===== config.mk =====
export PLATFORM = ihp-sg13g2
export DESIGN_NAME = stream_fifo_flat
export DESIGN_NICKNAME = d
export VERILOG_FILES = /design/src/rtl/stream_fifo_pkg.sv /design/src/rtl/stream_fifo_if.sv /design/src/rtl/stream_fifo_ram.sv /design/src/rtl/stream_fifo.sv /design/src/flat_wrapper.sv
export SDC_FILE = /design/constraint.sdc
export NUM_CORES = 1
export LEC_CHECK = 0
export BUFFER_PORTS_ARGS = -buffer_cell sg13g2_buf_4
export CORE_ASPECT_RATIO = 0.5
export CORE_UTILIZATION = 57
export CTS_CLUSTER_SIZE = 7
export DETAILED_ROUTE_END_ITERATION = 8
export MAX_ROUTING_LAYER = Metal4
export PLACE_DENSITY = 0.86
export SLEW_MARGIN = 30
export SYNTH_ARGS = -nofsm -noshare
export SYNTH_HDL_FRONTEND = slang
export SYNTH_HIERARCHICAL = 1
export SYNTH_SLANG_ARGS = --single-unit

===== constraint.sdc =====
create_clock -name clk -period 3.3 [get_ports clk]
set_input_delay 0.495 -clock clk [delete_from_list [all_inputs] [get_ports clk]]
set_output_delay 0.495 -clock clk [all_outputs]
set_load 0.02 [all_outputs]

===== src/rtl/stream_fifo_pkg.sv =====
// Shared constants and elaboration helpers for the stream FIFO slice.
package stream_pkg;

  localparam int DEF_WIDTH        = 8;
  localparam int DEF_DEPTH        = 16;
  localparam int DEF_AFULL_MARGIN = 2;
  localparam int DEF_AEMPTY_LEVEL = 2;

  // Occupancy ranges over 0..depth inclusive, hence depth+1 states.
  function automatic int count_width(input int depth);
    return $clog2(depth + 1);
  endfunction

  function automatic bit is_pow2(input int value);
    return (value >= 2) && ((value & (value - 1)) == 0);
  endfunction

endpackage


===== src/rtl/stream_fifo_if.sv =====
// Write/read handshake plus occupancy status bundled as one port group.
interface stream_fifo_if
  import stream_pkg::*;
#(
  parameter int WIDTH = DEF_WIDTH,
  parameter int DEPTH = DEF_DEPTH
);

  logic                          in_ready;
  logic                          in_enable;
  logic [WIDTH-1:0]              in_data;
  logic                          out_ready;
  logic                          out_enable;
  logic [WIDTH-1:0]              out_data;
  logic [count_width(DEPTH)-1:0] count;
  logic                          almost_full;
  logic                          almost_empty;

  // The FIFO itself sits on the slave side; producer/consumer drive the master side.
  modport slave (
    input  in_enable, in_data, out_ready,
    output in_ready, out_enable, out_data, count, almost_full, almost_empty
  );

  modport master (
    output in_enable, in_data, out_ready,
    input  in_ready, out_enable, out_data, count, almost_full, almost_empty
  );

endinterface


===== src/rtl/stream_fifo_ram.sv =====
// DEPTH x WIDTH storage: one synchronous write port, one asynchronous read port.
module fifo_ram #(
  parameter int WIDTH = 8,
  parameter int DEPTH = 16,
  parameter int AW    = $clog2(DEPTH)
) (
  input  logic             clk,
  input  logic             we,
  input  logic [AW-1:0]    waddr,
  input  logic [WIDTH-1:0] wdata,
  input  logic [AW-1:0]    raddr,
  output logic [WIDTH-1:0] rdata
);

  logic [WIDTH-1:0] mem [DEPTH];

  // NOTE: storage has no reset; only the pointers decide which words are live,
  // and non-blocking writes keep the array a clean register-file inference.
  always_ff @(posedge clk) begin
    if (we) mem[waddr] <= wdata;
  end

  assign rdata = mem[raddr];

endmodule


===== src/rtl/stream_fifo.sv =====
// First-word-fall-through stream FIFO with occupancy count and threshold flags.
module stream_fifo
  import stream_pkg::*;
#(
  parameter int WIDTH        = DEF_WIDTH,
  parameter int DEPTH        = DEF_DEPTH,
  parameter int AFULL_LEVEL  = DEPTH - DEF_AFULL_MARGIN,
  parameter int AEMPTY_LEVEL = DEF_AEMPTY_LEVEL
) (
  input  logic          clk,
  input  logic          reset,
  input  logic          flush,
  stream_fifo_if.slave  s
);

  localparam int AW = $clog2(DEPTH);
  localparam int CW = count_width(DEPTH);

  if (WIDTH < 1) begin : g_bad_width
    $fatal(1, "stream_fifo: WIDTH must be at least 1");
  end
  if (!is_pow2(DEPTH)) begin : g_bad_depth
    $fatal(1, "stream_fifo: DEPTH must be a power of two >= 2");
  end
  if (AFULL_LEVEL < 0 || AFULL_LEVEL > DEPTH) begin : g_bad_afull
    $fatal(1, "stream_fifo: AFULL_LEVEL must lie in 0..DEPTH");
  end
  if (AEMPTY_LEVEL < 0 || AEMPTY_LEVEL > DEPTH) begin : g_bad_aempty
    $fatal(1, "stream_fifo: AEMPTY_LEVEL must lie in 0..DEPTH");
  end

  localparam logic [CW-1:0] FULL_COUNT   = CW'(DEPTH);
  localparam logic [CW-1:0] AFULL_COUNT  = CW'(AFULL_LEVEL);
  localparam logic [CW-1:0] AEMPTY_COUNT = CW'(AEMPTY_LEVEL);

  logic [AW-1:0] wr_ptr;
  logic [AW-1:0] rd_ptr;
  logic [CW-1:0] count_q;
  logic          wr_en;
  logic          rd_en;

  // Status is decoded from the count register alone, so out_ready never
  // reaches in_ready combinationally.
  assign s.in_ready     = (count_q != FULL_COUNT);
  assign s.out_enable   = (count_q != '0);
  assign s.count        = count_q;
  assign s.almost_full  = (count_q >= AFULL_COUNT);
  assign s.almost_empty = (count_q <= AEMPTY_COUNT);

  assign wr_en = s.in_ready && s.in_enable;
  assign rd_en = s.out_enable && s.out_ready;

  always_ff @(posedge clk) begin
    if (reset || flush) begin
      wr_ptr  <= '0;
      rd_ptr  <= '0;
      count_q <= '0;
    end else begin
      // Pointers wrap modulo DEPTH for free because DEPTH is a power of two.
      if (wr_en) wr_ptr <= wr_ptr + AW'(1);
      if (rd_en) rd_ptr <= rd_ptr + AW'(1);
      if (wr_en && !rd_en)      count_q <= count_q + CW'(1);
      else if (rd_en && !wr_en) count_q <= count_q - CW'(1);
    end
  end

  fifo_ram #(
    .WIDTH (WIDTH),
    .DEPTH (DEPTH),
    .AW    (AW)
  ) u_ram (
    .clk   (clk),
    .we    (wr_en && !reset && !flush),
    .waddr (wr_ptr),
    .wdata (s.in_data),
    .raddr (rd_ptr),
    .rdata (s.out_data)
  );

endmodule


===== src/flat_wrapper.sv =====
// flat-port wrapper written by rule: the top's interface ports become plain ports
module stream_fifo_flat import stream_pkg::*;
#(
  parameter int WIDTH        = DEF_WIDTH,
  parameter int DEPTH        = DEF_DEPTH,
  parameter int AFULL_LEVEL  = DEPTH - DEF_AFULL_MARGIN,
  parameter int AEMPTY_LEVEL = DEF_AEMPTY_LEVEL
)
  (clk, reset, flush, s_in_enable, s_in_data, s_out_ready, s_in_ready, s_out_enable, s_out_data, s_count, s_almost_full, s_almost_empty);
  stream_fifo_if #(.WIDTH(WIDTH), .DEPTH(DEPTH)) s_i ();
  input  logic clk;
  input  logic reset;
  input  logic flush;
  input wire logic [$bits(s_i.in_enable)-1:0] s_in_enable;
  input wire logic [$bits(s_i.in_data)-1:0] s_in_data;
  input wire logic [$bits(s_i.out_ready)-1:0] s_out_ready;
  output wire logic [$bits(s_i.in_ready)-1:0] s_in_ready;
  output wire logic [$bits(s_i.out_enable)-1:0] s_out_enable;
  output wire logic [$bits(s_i.out_data)-1:0] s_out_data;
  output wire logic [$bits(s_i.count)-1:0] s_count;
  output wire logic [$bits(s_i.almost_full)-1:0] s_almost_full;
  output wire logic [$bits(s_i.almost_empty)-1:0] s_almost_empty;
  assign s_i.in_enable = s_in_enable;
  assign s_i.in_data = s_in_data;
  assign s_i.out_ready = s_out_ready;
  assign s_in_ready = s_i.in_ready;
  assign s_out_enable = s_i.out_enable;
  assign s_out_data = s_i.out_data;
  assign s_count = s_i.count;
  assign s_almost_full = s_i.almost_full;
  assign s_almost_empty = s_i.almost_empty;
  stream_fifo #(.WIDTH(WIDTH), .DEPTH(DEPTH), .AFULL_LEVEL(AFULL_LEVEL), .AEMPTY_LEVEL(AEMPTY_LEVEL)) u_core (.clk(clk), .reset(reset), .flush(flush), .s(s_i));
endmodule

==> metrics.md, run 1 <==
| Metric | Value |
|---|---|
| Total Wirelength | 22200 um |
| Routed Antenna Nets | 0 |
| Well Taps | 0 |
| CTS buffer count | 49 |
| Area growth from synthesis to layout | 20.1% |
| Critical path peak fanout | 8 |
| Tcrit/Tclk final | 73.5% |
| Worst setup startpoint | u_core/rd_ptr[2] |
| Dominant cell type by area after synthesis | dfrbpq_1 |
| PD cells | 311 nW/um2 |
| First-pass detailed-route iteration total | 4 |
| Via count | about 4300 |
| Worst slew pin tran | 0.904 ns |
| Pwr Total | 4670 uW |
| DPL Wire Length | 14500 um |
| Setup Buffers After CTS | 0 |
| CTS tree | done |
| Later-pin clock latency in the skew report | 0.36 ns |
| Failing checks | max-fanout violations |
| DP Area | 13400 um2 |
| Arrival @ worst endpoint | 1.93 ns |
| CTS resizes | 0 |
| Mapped cell area | between 10000 and 15000 um2 |
| Setup TNS | 0 ns |
| Avg Cell Area, Syn | 25.8 um2 |
| H-tree levels | 5 |
| I/O Buffers | 29 |
| Leakage | 0.513 uW |
| RR Startpoint | u_core/s.count[0] |
| CP Data Required Time | around 2.8 ns |
| Max-slew violation count | 0 |
| CTS Hold Bufs | 0 |
| Seq/Total Area, Yosys | a little under three fifths |
| Worst hold slack | ~0.31 ns |
| Die Area | 34100 um2 |
| Max-Cap Viols | 0 |
| DP Cell Count | 636 |
| Commonest cells in the netlist | 141 x dfrbpq_1, 123 x mux2_1, 32 x mux4_1 |
| Sink Count | 141 |
| CTS max path bufs | 3 |
| Status | complete, but fails checks |
| Worst hold-check path type | reg2reg |
| Setup violators final | 0 |
| Number of global-route vias before repair | 4663 |
| Fin area | roughly 15000 um2 |
| RSZ-0062 raised after global routing | no |
| HP Start | u_core/u_ram/mem[1][2] |
| Die Width | 244 um |
| Share of cells above drive strength 1 | 13.3% |
| WL/cell | 31.8 um |
| Top cells by area, synth | dfrbpq_1 55%, mux2_1 18%, mux4_1 9.8% |
| Fin cells | around 700 |
| Crit path largest cell delay | about 0.32 ns |
| Rows | 27 |
| Nets | 700 |
| Endpoints failing hold | 0 |
| Via density | approximately 6.2 |
| Antenna violations before repair | 0 |
| Drc violations | 0 |
| Most used flip-flop cell after synthesis | dfrbpq_1 |
| Flops & latches, synth | 141 |
| Cell variety after synth | 33 |
| CP Launch Type | register |
| Clock root buffer | buf_8 |
| Core Box Area | between 20000 and 25000 um2 |
| First-pass GRT wire length | 34500 um |
| GRT Total Usage | about an eighth |
| Count leader, synth | dfrbpq_1 |
| Kind of critical path | reg2out |
| Maximum vdd drop | 3140 uV |
| Endpoint class of the critical path | output pin |
| Post-Syn Instances | 484 |
| Worst-path clk slew | 0.03 ns |
| Initial DRC count | 257 |
| Diode count | 0 |
| Top cell type's share of synthesized area | 55.3% |
| Worst Hold Depth | 1 |
| Worst-case reg-to-reg path depth | 6 |
| Die H | between 100 and 150 um |
| Clock skew | 0.00811 ns |
| Largest net degree at the start of global routing | 17 |
| GPL Wtd Cong | between 0.5 and 0.6 |
| Ports | 30 |
| Crit-path cells | buf_2 -> buf_1 -> mux4_1 -> a22oi_1 -> nand2_1 -> buf_4 |
| Max-fanout violation count | 1 |
| Crit-path slowest cell | buf_1 |
| Max Fclk | 0.412 GHz |
| Minimum clock period | 2.43 ns |
| Gr ovfl total | 0 |
| Ys Warns | 5 |
| Starting Density | 58.6% |
| Slew Limit Headroom | approximately 64% |
==> cell usage in the layout (no fill, tap or decap) <==
cell and instances:
dfrbpq_1 141, tiehi 141, mux2_1 123, buf_1 37, buf_8 33, mux4_1 32, buf_4 29, inv_1 18
nor2_1 17, buf_16 16, a22oi_1 16, nand2_1 13, a21oi_1 12, o21ai_1 8, mux2_2 8, nand3_1 7
nand2b_1 6, nand3b_1 5, nor3_1 5, or3_1 4, nor4_1 3, xnor2_1 3, and2_1 3, nor2b_1 3
nor3_2 3, or3_2 2, or2_1 2, or4_1 2, nand4_1 2, nor2_2 1, a21o_1 1, and3_1 1
buf_2 1
==> state kept, by name, indices dropped and copies added, names as in the netlist <==
| name | cells |
|---|---|
| u_core/rd_ptr | 4 |
| u_core/s.count | 5 |
| u_core/wr_ptr | 4 |
| u_core/u_ram/mem | 128 |
==> layer usage <==
| metal | track usage (%) | vias up | routed length (um) |
|---|---|---|---|
| Metal1 | - | 2188 | - |
| Metal2 | 22.1 | 2015 | 11600 |
| Metal3 | 14.0 | 125 | 9650 |
| Metal4 | 0.424 | 0 | 888 |
| Metal5 | - | - | 0 |
==> layout make-up <==
type                       instances  area [um2]
sequential                       141        6910
timing repair buffer              67         699
clock buffer                      49        1500
fill                             836        6300
inverter                           5        27.2
clock inverter                    13        70.8
tie                              141        1020
multi-input combinational        282        4780
==> cells by family after synthesis <==
| group | share of synthesized area (%) |
|---|---|
| other | 0.116 |
| DFF | 55.3 |
| and+or+nand+nor | 6.03 |
| xor gates and xnor gates | 0.349 |
| buffers and inverters | 6.36 |
| AOI/OAI and AO/OA | 2.94 |
| muxes | 28.9 |
==> critical path: cells and delay by family, from the launching register on <==
family / cells / cell delay [ns]
DFF: 1 / 0.31
buffers and inverters: 3 / 0.66
muxes: 1 / 0.31
and+or+nand+nor: 1 / 0.12
AOI/OAI and AO/OA: 1 / 0.17
==> through the flow <==
stage | setup WS [ns] | util, %
6_report | 0.875 | 70.4
5_1_grt | 0.776 | 70.4
4_1_cts | 0.869 | 70.4
3_5_place_dp | 0.994 | 63.0
3_3_place_gp | 1.06 | 63.0
2_1_floorplan | 1.66 | -
==> path summary, 6_finish.rpt <==
kind                                                to  slack, ns
worst min-delay path            u_core/u_ram/mem[1][2]       0.31
worst min register to register  u_core/u_ram/mem[1][2]       0.31
worst max-delay path                     s_out_data[7]       0.87
worst max register to register  u_core/u_ram/mem[4][5]       1.12
==> power by group <==
part,switching [uW],internal (uW),total (uW)
clock,628,1450,2080
sequential,20.6,2380,2400
combinational,95.0,93.0,188
total,744,3920,4670
(Power assumes the default switching activity.)
==> inputs of run 2 (changes only) <==
--- a/config.mk
+++ b/config.mk
@@ -7,7 +7,7 @@
 export LEC_CHECK = 0
 export BUFFER_PORTS_ARGS = -buffer_cell sg13g2_buf_4
 export CORE_ASPECT_RATIO = 0.5
-export CORE_UTILIZATION = 57
+export CORE_UTILIZATION = 55
 export CTS_CLUSTER_SIZE = 7
 export DETAILED_ROUTE_END_ITERATION = 8
 export MAX_ROUTING_LAYER = Metal4
==> constraint.sdc (replaced) <==
create_clock -name clk -period 2.2 [get_ports clk]
set_input_delay 0.33 -clock clk [delete_from_list [all_inputs] [get_ports clk]]
set_output_delay 0.33 -clock clk [all_outputs]
set_load 0.02 [all_outputs]
==> run 2 against run 1 <==
The flow still finishes with violations (max-fanout violations); setup slack worse by 0.73 ns; clock-buffer cell count unchanged; routed wire length is 2.2% higher; clock power increased by 50%; clock skew barely moved; critical path type unchanged; largest cell class unchanged; highest routed layer unchanged.
==> metrics.md, run 2 (same netlist as run 1, synthesis figures left out) <==
| Metric | Value |
|---|---|
| Die H | 142 um |
| Metal2 Routed Length | 12000 um |
| Minimum clock period | between 2 and 2.5 ns |
| Die Width | roughly 250 um |
| CP Data Required Time | 1.87 ns |
| Critical path peak fanout | 8 |
| CTS tree | done |
| Worst hold-check path type | in2reg |
| Worst-path clk slew | 0.03 ns |
| Kind of critical path | reg2out |
| Metal4 WL | between 900 and 1000 um |
| Via density | 6.16 |
| Core Box Area | approximately 22000 um2 |
| DR WL Metal3 | 9790 um |
| Failing checks | max-fanout violations |
| Worst-case reg-to-reg path depth | 6 |
| Fin area | roughly 15000 um2 |
| Max-slew violation count | 0 |
| DP Cell Count | 652 |
| CTS Hold Bufs | 0 |
| Max-Cap Viols | 0 |
| RR Startpoint | u_core/s.count[2] |
| GRT Total Usage | between 10% and 20% |
| DPL Wire Length | 15200 um |
| Max reg flops | 128 |
| CTS resizes | 0 |
| Internal Pwr Total | between 5000 and 6000 uW |
| NetSw | 1120 uW |
| Max-fanout violation count | 1 |
| Antenna violations before repair | 0 |
| Endpoint class of the critical path | output pin |
| Worst setup startpoint | u_core/rd_ptr[2] |
| Slew Limit Headroom | 78.3% |
| First-pass detailed-route iteration total | 4 |
| Via count | ~4400 |
| Worst slew pin tran | 0.545 ns |
| Leakage | 0.537 uW |
| Sink Count | about 140 |
| Number of global-route vias before repair | 4778 |
| Core Util, Final | 69.9% |
| RSZ-0062 raised after global routing | no |
| Largest register by flop count | u_core/u_ram/mem |
| I/O Buffers | 29 |
| Diode count | 0 |
| Maximum vdd drop | 22700 uV |
| PD cells | 462 nW/um2 |
| Arrival @ worst endpoint | 1.73 ns |
| Fin cells | 714 |
| Total Wirelength | 22700 um |
| Sequential share of power | 51.5% |
| Setup violators final | 0 |
| WL/cell | 31.8 um |
| Initial DRC count | 310 |
| Reg-to-Reg End | u_core/u_ram/mem[2][7] |
| Ports | 30 |
| Well Taps | 0 |
| Clock skew | approximately 0.0083 ns |
| Worst Setup EP | s_out_data[7] |
| H-tree levels | 5 |
| Die Area | 35100 um2 |
| GPL Wtd Cong | 0.587 |
| Area growth from synthesis to layout | 21.4% |
| Routed Antenna Nets | 0 |
| Reg2reg setup slack | between 0.3 and 0.4 ns |
| CTS buffer count | 49 |
| CTS max path bufs | 3 |
| Drc violations | 0 |
| DP Area | 13600 um2 |
| Rows | 27 |
| Gr ovfl total | 0 |
| Status | complete, but fails checks |
| Setup TNS | 0 ns |
| Worst hold slack | approximately 0.17 ns |
| Max Fclk | around 0.5 GHz |
| Switching share of power | around 16% |
| Starting Density | between 50 and 60% |
| Most frequent cells in the layout | 141 x dfrbpq_1, 141 x tiehi, 123 x mux2_1, 48 x buf_1, 35 x buf_8 |
| Clock root buffer | buf_8 |
| Clock share of power | 44.4% |
| Endpoints failing hold | 0 |
| Largest net degree at the start of global routing | 17 |
| Share of cells above drive strength 1 | 13.7% |
| Comb power frac | 4.1% |
| Setup Buffers After CTS | 0 |
| First-pass GRT wire length | 35500 um |
| Later-pin clock latency in the skew report | 0.37 ns |
| Nets | 716 |
| Tcrit/Tclk final | 93.6% |
| CP Launch Type | register |
-- run 2: metrics by stage --
stage | total power, uW | setup slack [ns]
6_report | 7010 | 0.142
5_1_grt | 7180 | 0.00196
4_1_cts | 7000 | 0.106
3_5_place_dp | 3910 | 0.343
3_3_place_gp | 3900 | 0.398
2_1_floorplan | 3810 | 0.722
-- run 2: worst min-delay path by stage --
stage	depth (start not counted)	startpoint	endpoint
final	2	s_in_data[1]	u_core/u_ram/mem[6][1]
after global routing	2	s_in_data[5]	u_core/u_ram/mem[9][5]
after CTS	2	s_in_data[5]	u_core/u_ram/mem[9][5]
after detailed placement	1	u_core/u_ram/mem[0][5]	u_core/u_ram/mem[0][5]
after global placement	1	u_core/u_ram/mem[3][3]	u_core/u_ram/mem[3][3]
after floorplan	1	u_core/u_ram/mem[1][0]	u_core/u_ram/mem[1][0]
-- run 2: final cells by class --
| cell class | instances | area [um2] |
|---|---|---|
| tie cells | 141 | 1020 |
| multi-input cells | 282 | 4780 |
| clock buffers | 49 | 1500 |
| fillers | 835 | 6540 |
| clock inverters | 13 | 70.8 |
| inverters | 5 | 27.2 |
| flip-flops and latches | 141 | 6910 |
| repair buffers | 83 | 858 |
-- run 2: critical path: stages (launching register included) --
cell and delay, ns:
dfrbpq_1 0.32, buf_4 0.24, buf_1 0.22, mux4_1 0.27, a22oi_1 0.12, nand2_1 0.09, buf_4 0.10
-- run 2: layer usage --
layer | up-vias | GRT usage, % | share of wire [%]
Metal1 | 2216 | - | -
Metal2 | 2033 | 23.3 | 53
Metal3 | 147 | 13.6 | 43
Metal4 | 0 | 0.141 | 4.0
Metal5 | - | - | 0
-- run 2: power groups by stage --
stage	clock [uW]	combinational [uW]	sequential [uW]
detailed placement	0	279	3630
finish	3110	287	3610
floorplan	0	189	3620
global placement	0	274	3630
global route	3250	318	3610
CTS	3110	285	3610
==> inputs of run 3 (changes only) <==
--- a/config.mk
+++ b/config.mk
@@ -7,11 +7,10 @@
 export LEC_CHECK = 0
 export BUFFER_PORTS_ARGS = -buffer_cell sg13g2_buf_4
 export CORE_ASPECT_RATIO = 0.5
-export CORE_UTILIZATION = 55
+export CORE_UTILIZATION = 40
 export CTS_CLUSTER_SIZE = 7
 export DETAILED_ROUTE_END_ITERATION = 8
-export MAX_ROUTING_LAYER = Metal4
-export PLACE_DENSITY = 0.86
+export PLACE_DENSITY = 0.68
 export SLEW_MARGIN = 30
 export SYNTH_ARGS = -nofsm -noshare
 export SYNTH_HDL_FRONTEND = slang
==> run 3 against run 2 <==
The flow still finishes with violations (max-fanout violations); utilization fell by 20 points; cell count fell by 0.14%; worst hold slack got worse by 0.0042 ns; first-iteration DRC count fell by 48%; clock skew fell by 0.0023 ns; maximum frequency rose by 2.3%; setup slack improved by 0.046 ns; critical path type unchanged.
==> metrics.md, run 3 (same netlist as run 1, synthesis figures left out) <==
| Metric | Value |
|---|---|
| Later-pin clock latency in the skew report | 0.37 ns |
| Worst slew pin tran | between 0.5 and 0.6 ns |
| Max Fclk | between 0.4 and 0.5 GHz |
| Largest register by flop count | u_core/u_ram/mem |
| Tcrit/Tclk final | between 90% and 100% |
| Worst hold slack | 0.161 ns |
| Post-place setup slack | roughly 0.42 ns |
| Clock skew | slightly below 0.006 ns |
| RR Startpoint | u_core/s.count[2] |
| Critical path peak fanout | 8 |
| Failing checks | max-fanout violations |
| Cell class contributing the biggest share of worst-path delay | buffers and inverters |
| CTS resizes | 0 |
| Via count | between 4000 and 5000 |
| Crit-path cells | buf_1 -> mux4_1 -> a22oi_1 -> nand2_1 -> buf_4 |
| Crit-path slowest cell | buf_1 |
| GRT Total Usage | 6.23% |
| Die Area | between 40000 and 50000 um2 |
| Crit path largest cell delay | 0.37 ns |
| CTS tree | done |
| DP Cell Count | roughly 650 |
| CTS buffer count | 49 |
| Via density | 5.78 |
| Max-fanout violation count | 1 |
| Worst setup startpoint | u_core/rd_ptr[2] |
| Die H | approximately 160 um |
| Area growth from synthesis to layout | 21.1% |
| Max-Cap Viols | 0 |
| WP buf/inv | 2 |
| DPL Wire Length | 14800 um |
| Leakage | 1.05 uW |
| Sink Count | roughly 140 |
| Kind of critical path | reg2out |
| Starting Density | 41.4% |
| Largest net degree at the start of global routing | 17 |
| HP Start | s_in_data[7] |
| First-pass GRT wire length | 32400 um |
| Share of cells above drive strength 1 | between 10% and 20% |
| Slew Limit Headroom | 79.8% |
| Setup violators final | 0 |
| Worst hold-check path type | in2reg |
| Setup TNS | 0 ns |
| Minimum clock period | 2.01 ns |
| CP Data Required Time | about 1.9 ns |
| Clock root buffer | buf_8 |
| Total Wirelength | 20800 um |
| CTS Hold Bufs | 0 |
| Endpoint class of the critical path | output pin |
| GPL Wtd Cong | 0.485 |
| Antenna violations before repair | 0 |
| CP Launch Type | register |
| Drc violations | 0 |
| Routed Antenna Nets | 0 |
| Gr ovfl total | 0 |
| Diode count | 0 |
| Status | complete, but fails checks |
| Setup Buffers After CTS | 0 |
| PD cells | roughly 460 nW/um2 |
| Ports | 30 |
| Well Taps | 0 |
| Number of global-route vias before repair | 4605 |
| Arrival @ worst endpoint | 1.68 ns |
| I/O Buffers | 29 |
| Setup WS post-layout | 0.188 ns |
| Endpoints failing hold | 0 |
| Initial DRC count | between 150 and 200 |
| Pwr Total | between 6000 and 7000 uW |
| Worst-path clk slew | 0.03 ns |
| RSZ-0062 raised after global routing | no |
| Rows | 32 |
| Core Box Area | 30200 um2 |
| Fill count | 1604 |
| Die Width | around 280 um |
| Max reg flops | around 130 |
| Nets | 715 |
| Max-slew violation count | 0 |
| Fin cells | just over 700 |
| H-tree levels | 5 |
| Maximum vdd drop | 4820 uV |
| CTS max path bufs | 3 |
| First-pass detailed-route iteration total | 4 |
| Most frequent cells in the layout | 141 x dfrbpq_1, 141 x tiehi, 123 x mux2_1, 47 x buf_1, 33 x buf_8 |
| WL/cell | 29.1 um |
==> run 3: changes by cell type in the layout (fill, tap and decap cells not counted) <==
cell / delta
buf_1: -1
buf_8: -2
buf_2: +2
==> run 3: path summary, 6_finish.rpt <==
path                                   to  slack [ns]  depth (start not counted)
hold reg to reg    u_core/u_ram/mem[9][1]        0.32                          1
setup / recovery            s_out_data[7]        0.19                          5
setup reg to reg   u_core/u_ram/mem[0][7]        0.54                          7
hold / removal    u_core/u_ram/mem[12][7]        0.16                          2
==> run 3: layer usage <==
metal	global-route usage, %	vias up	part of all wire [%]	routed length, um
Metal1	-	2222	-	-
Metal2	14.2	1872	51	10600
Metal3	11.0	29	48	10000
Metal4	0	0	0.48	100
Metal5	0	-	0	0
==> run 3: layout make-up <==
type                    count  area, um2  area share (%)
flip-flops and latches    141       6910            45.7
multi-input cells         282       4780            31.6
clock buffers              49       1500            9.94
tie cells                 141       1020            6.76
repair buffers             82        822            5.43
clock inverters            13       70.8           0.468
inverters                   5       27.2           0.180
==> run 3: stage by stage <==
stage	area, um2	utilization [%]
global placement	13600	44.9
CTS	15100	50.1
finish	15100	50.1
floorplan	13500	-
global route	15100	50.1
detailed placement	13600	44.9
==> run 3: power by group <==
group	internal [uW]	switching (uW)	total, uW
clock network	2170	931	3100
registers	3570	28.6	3600
logic	140	136	277
total	5880	1100	6980
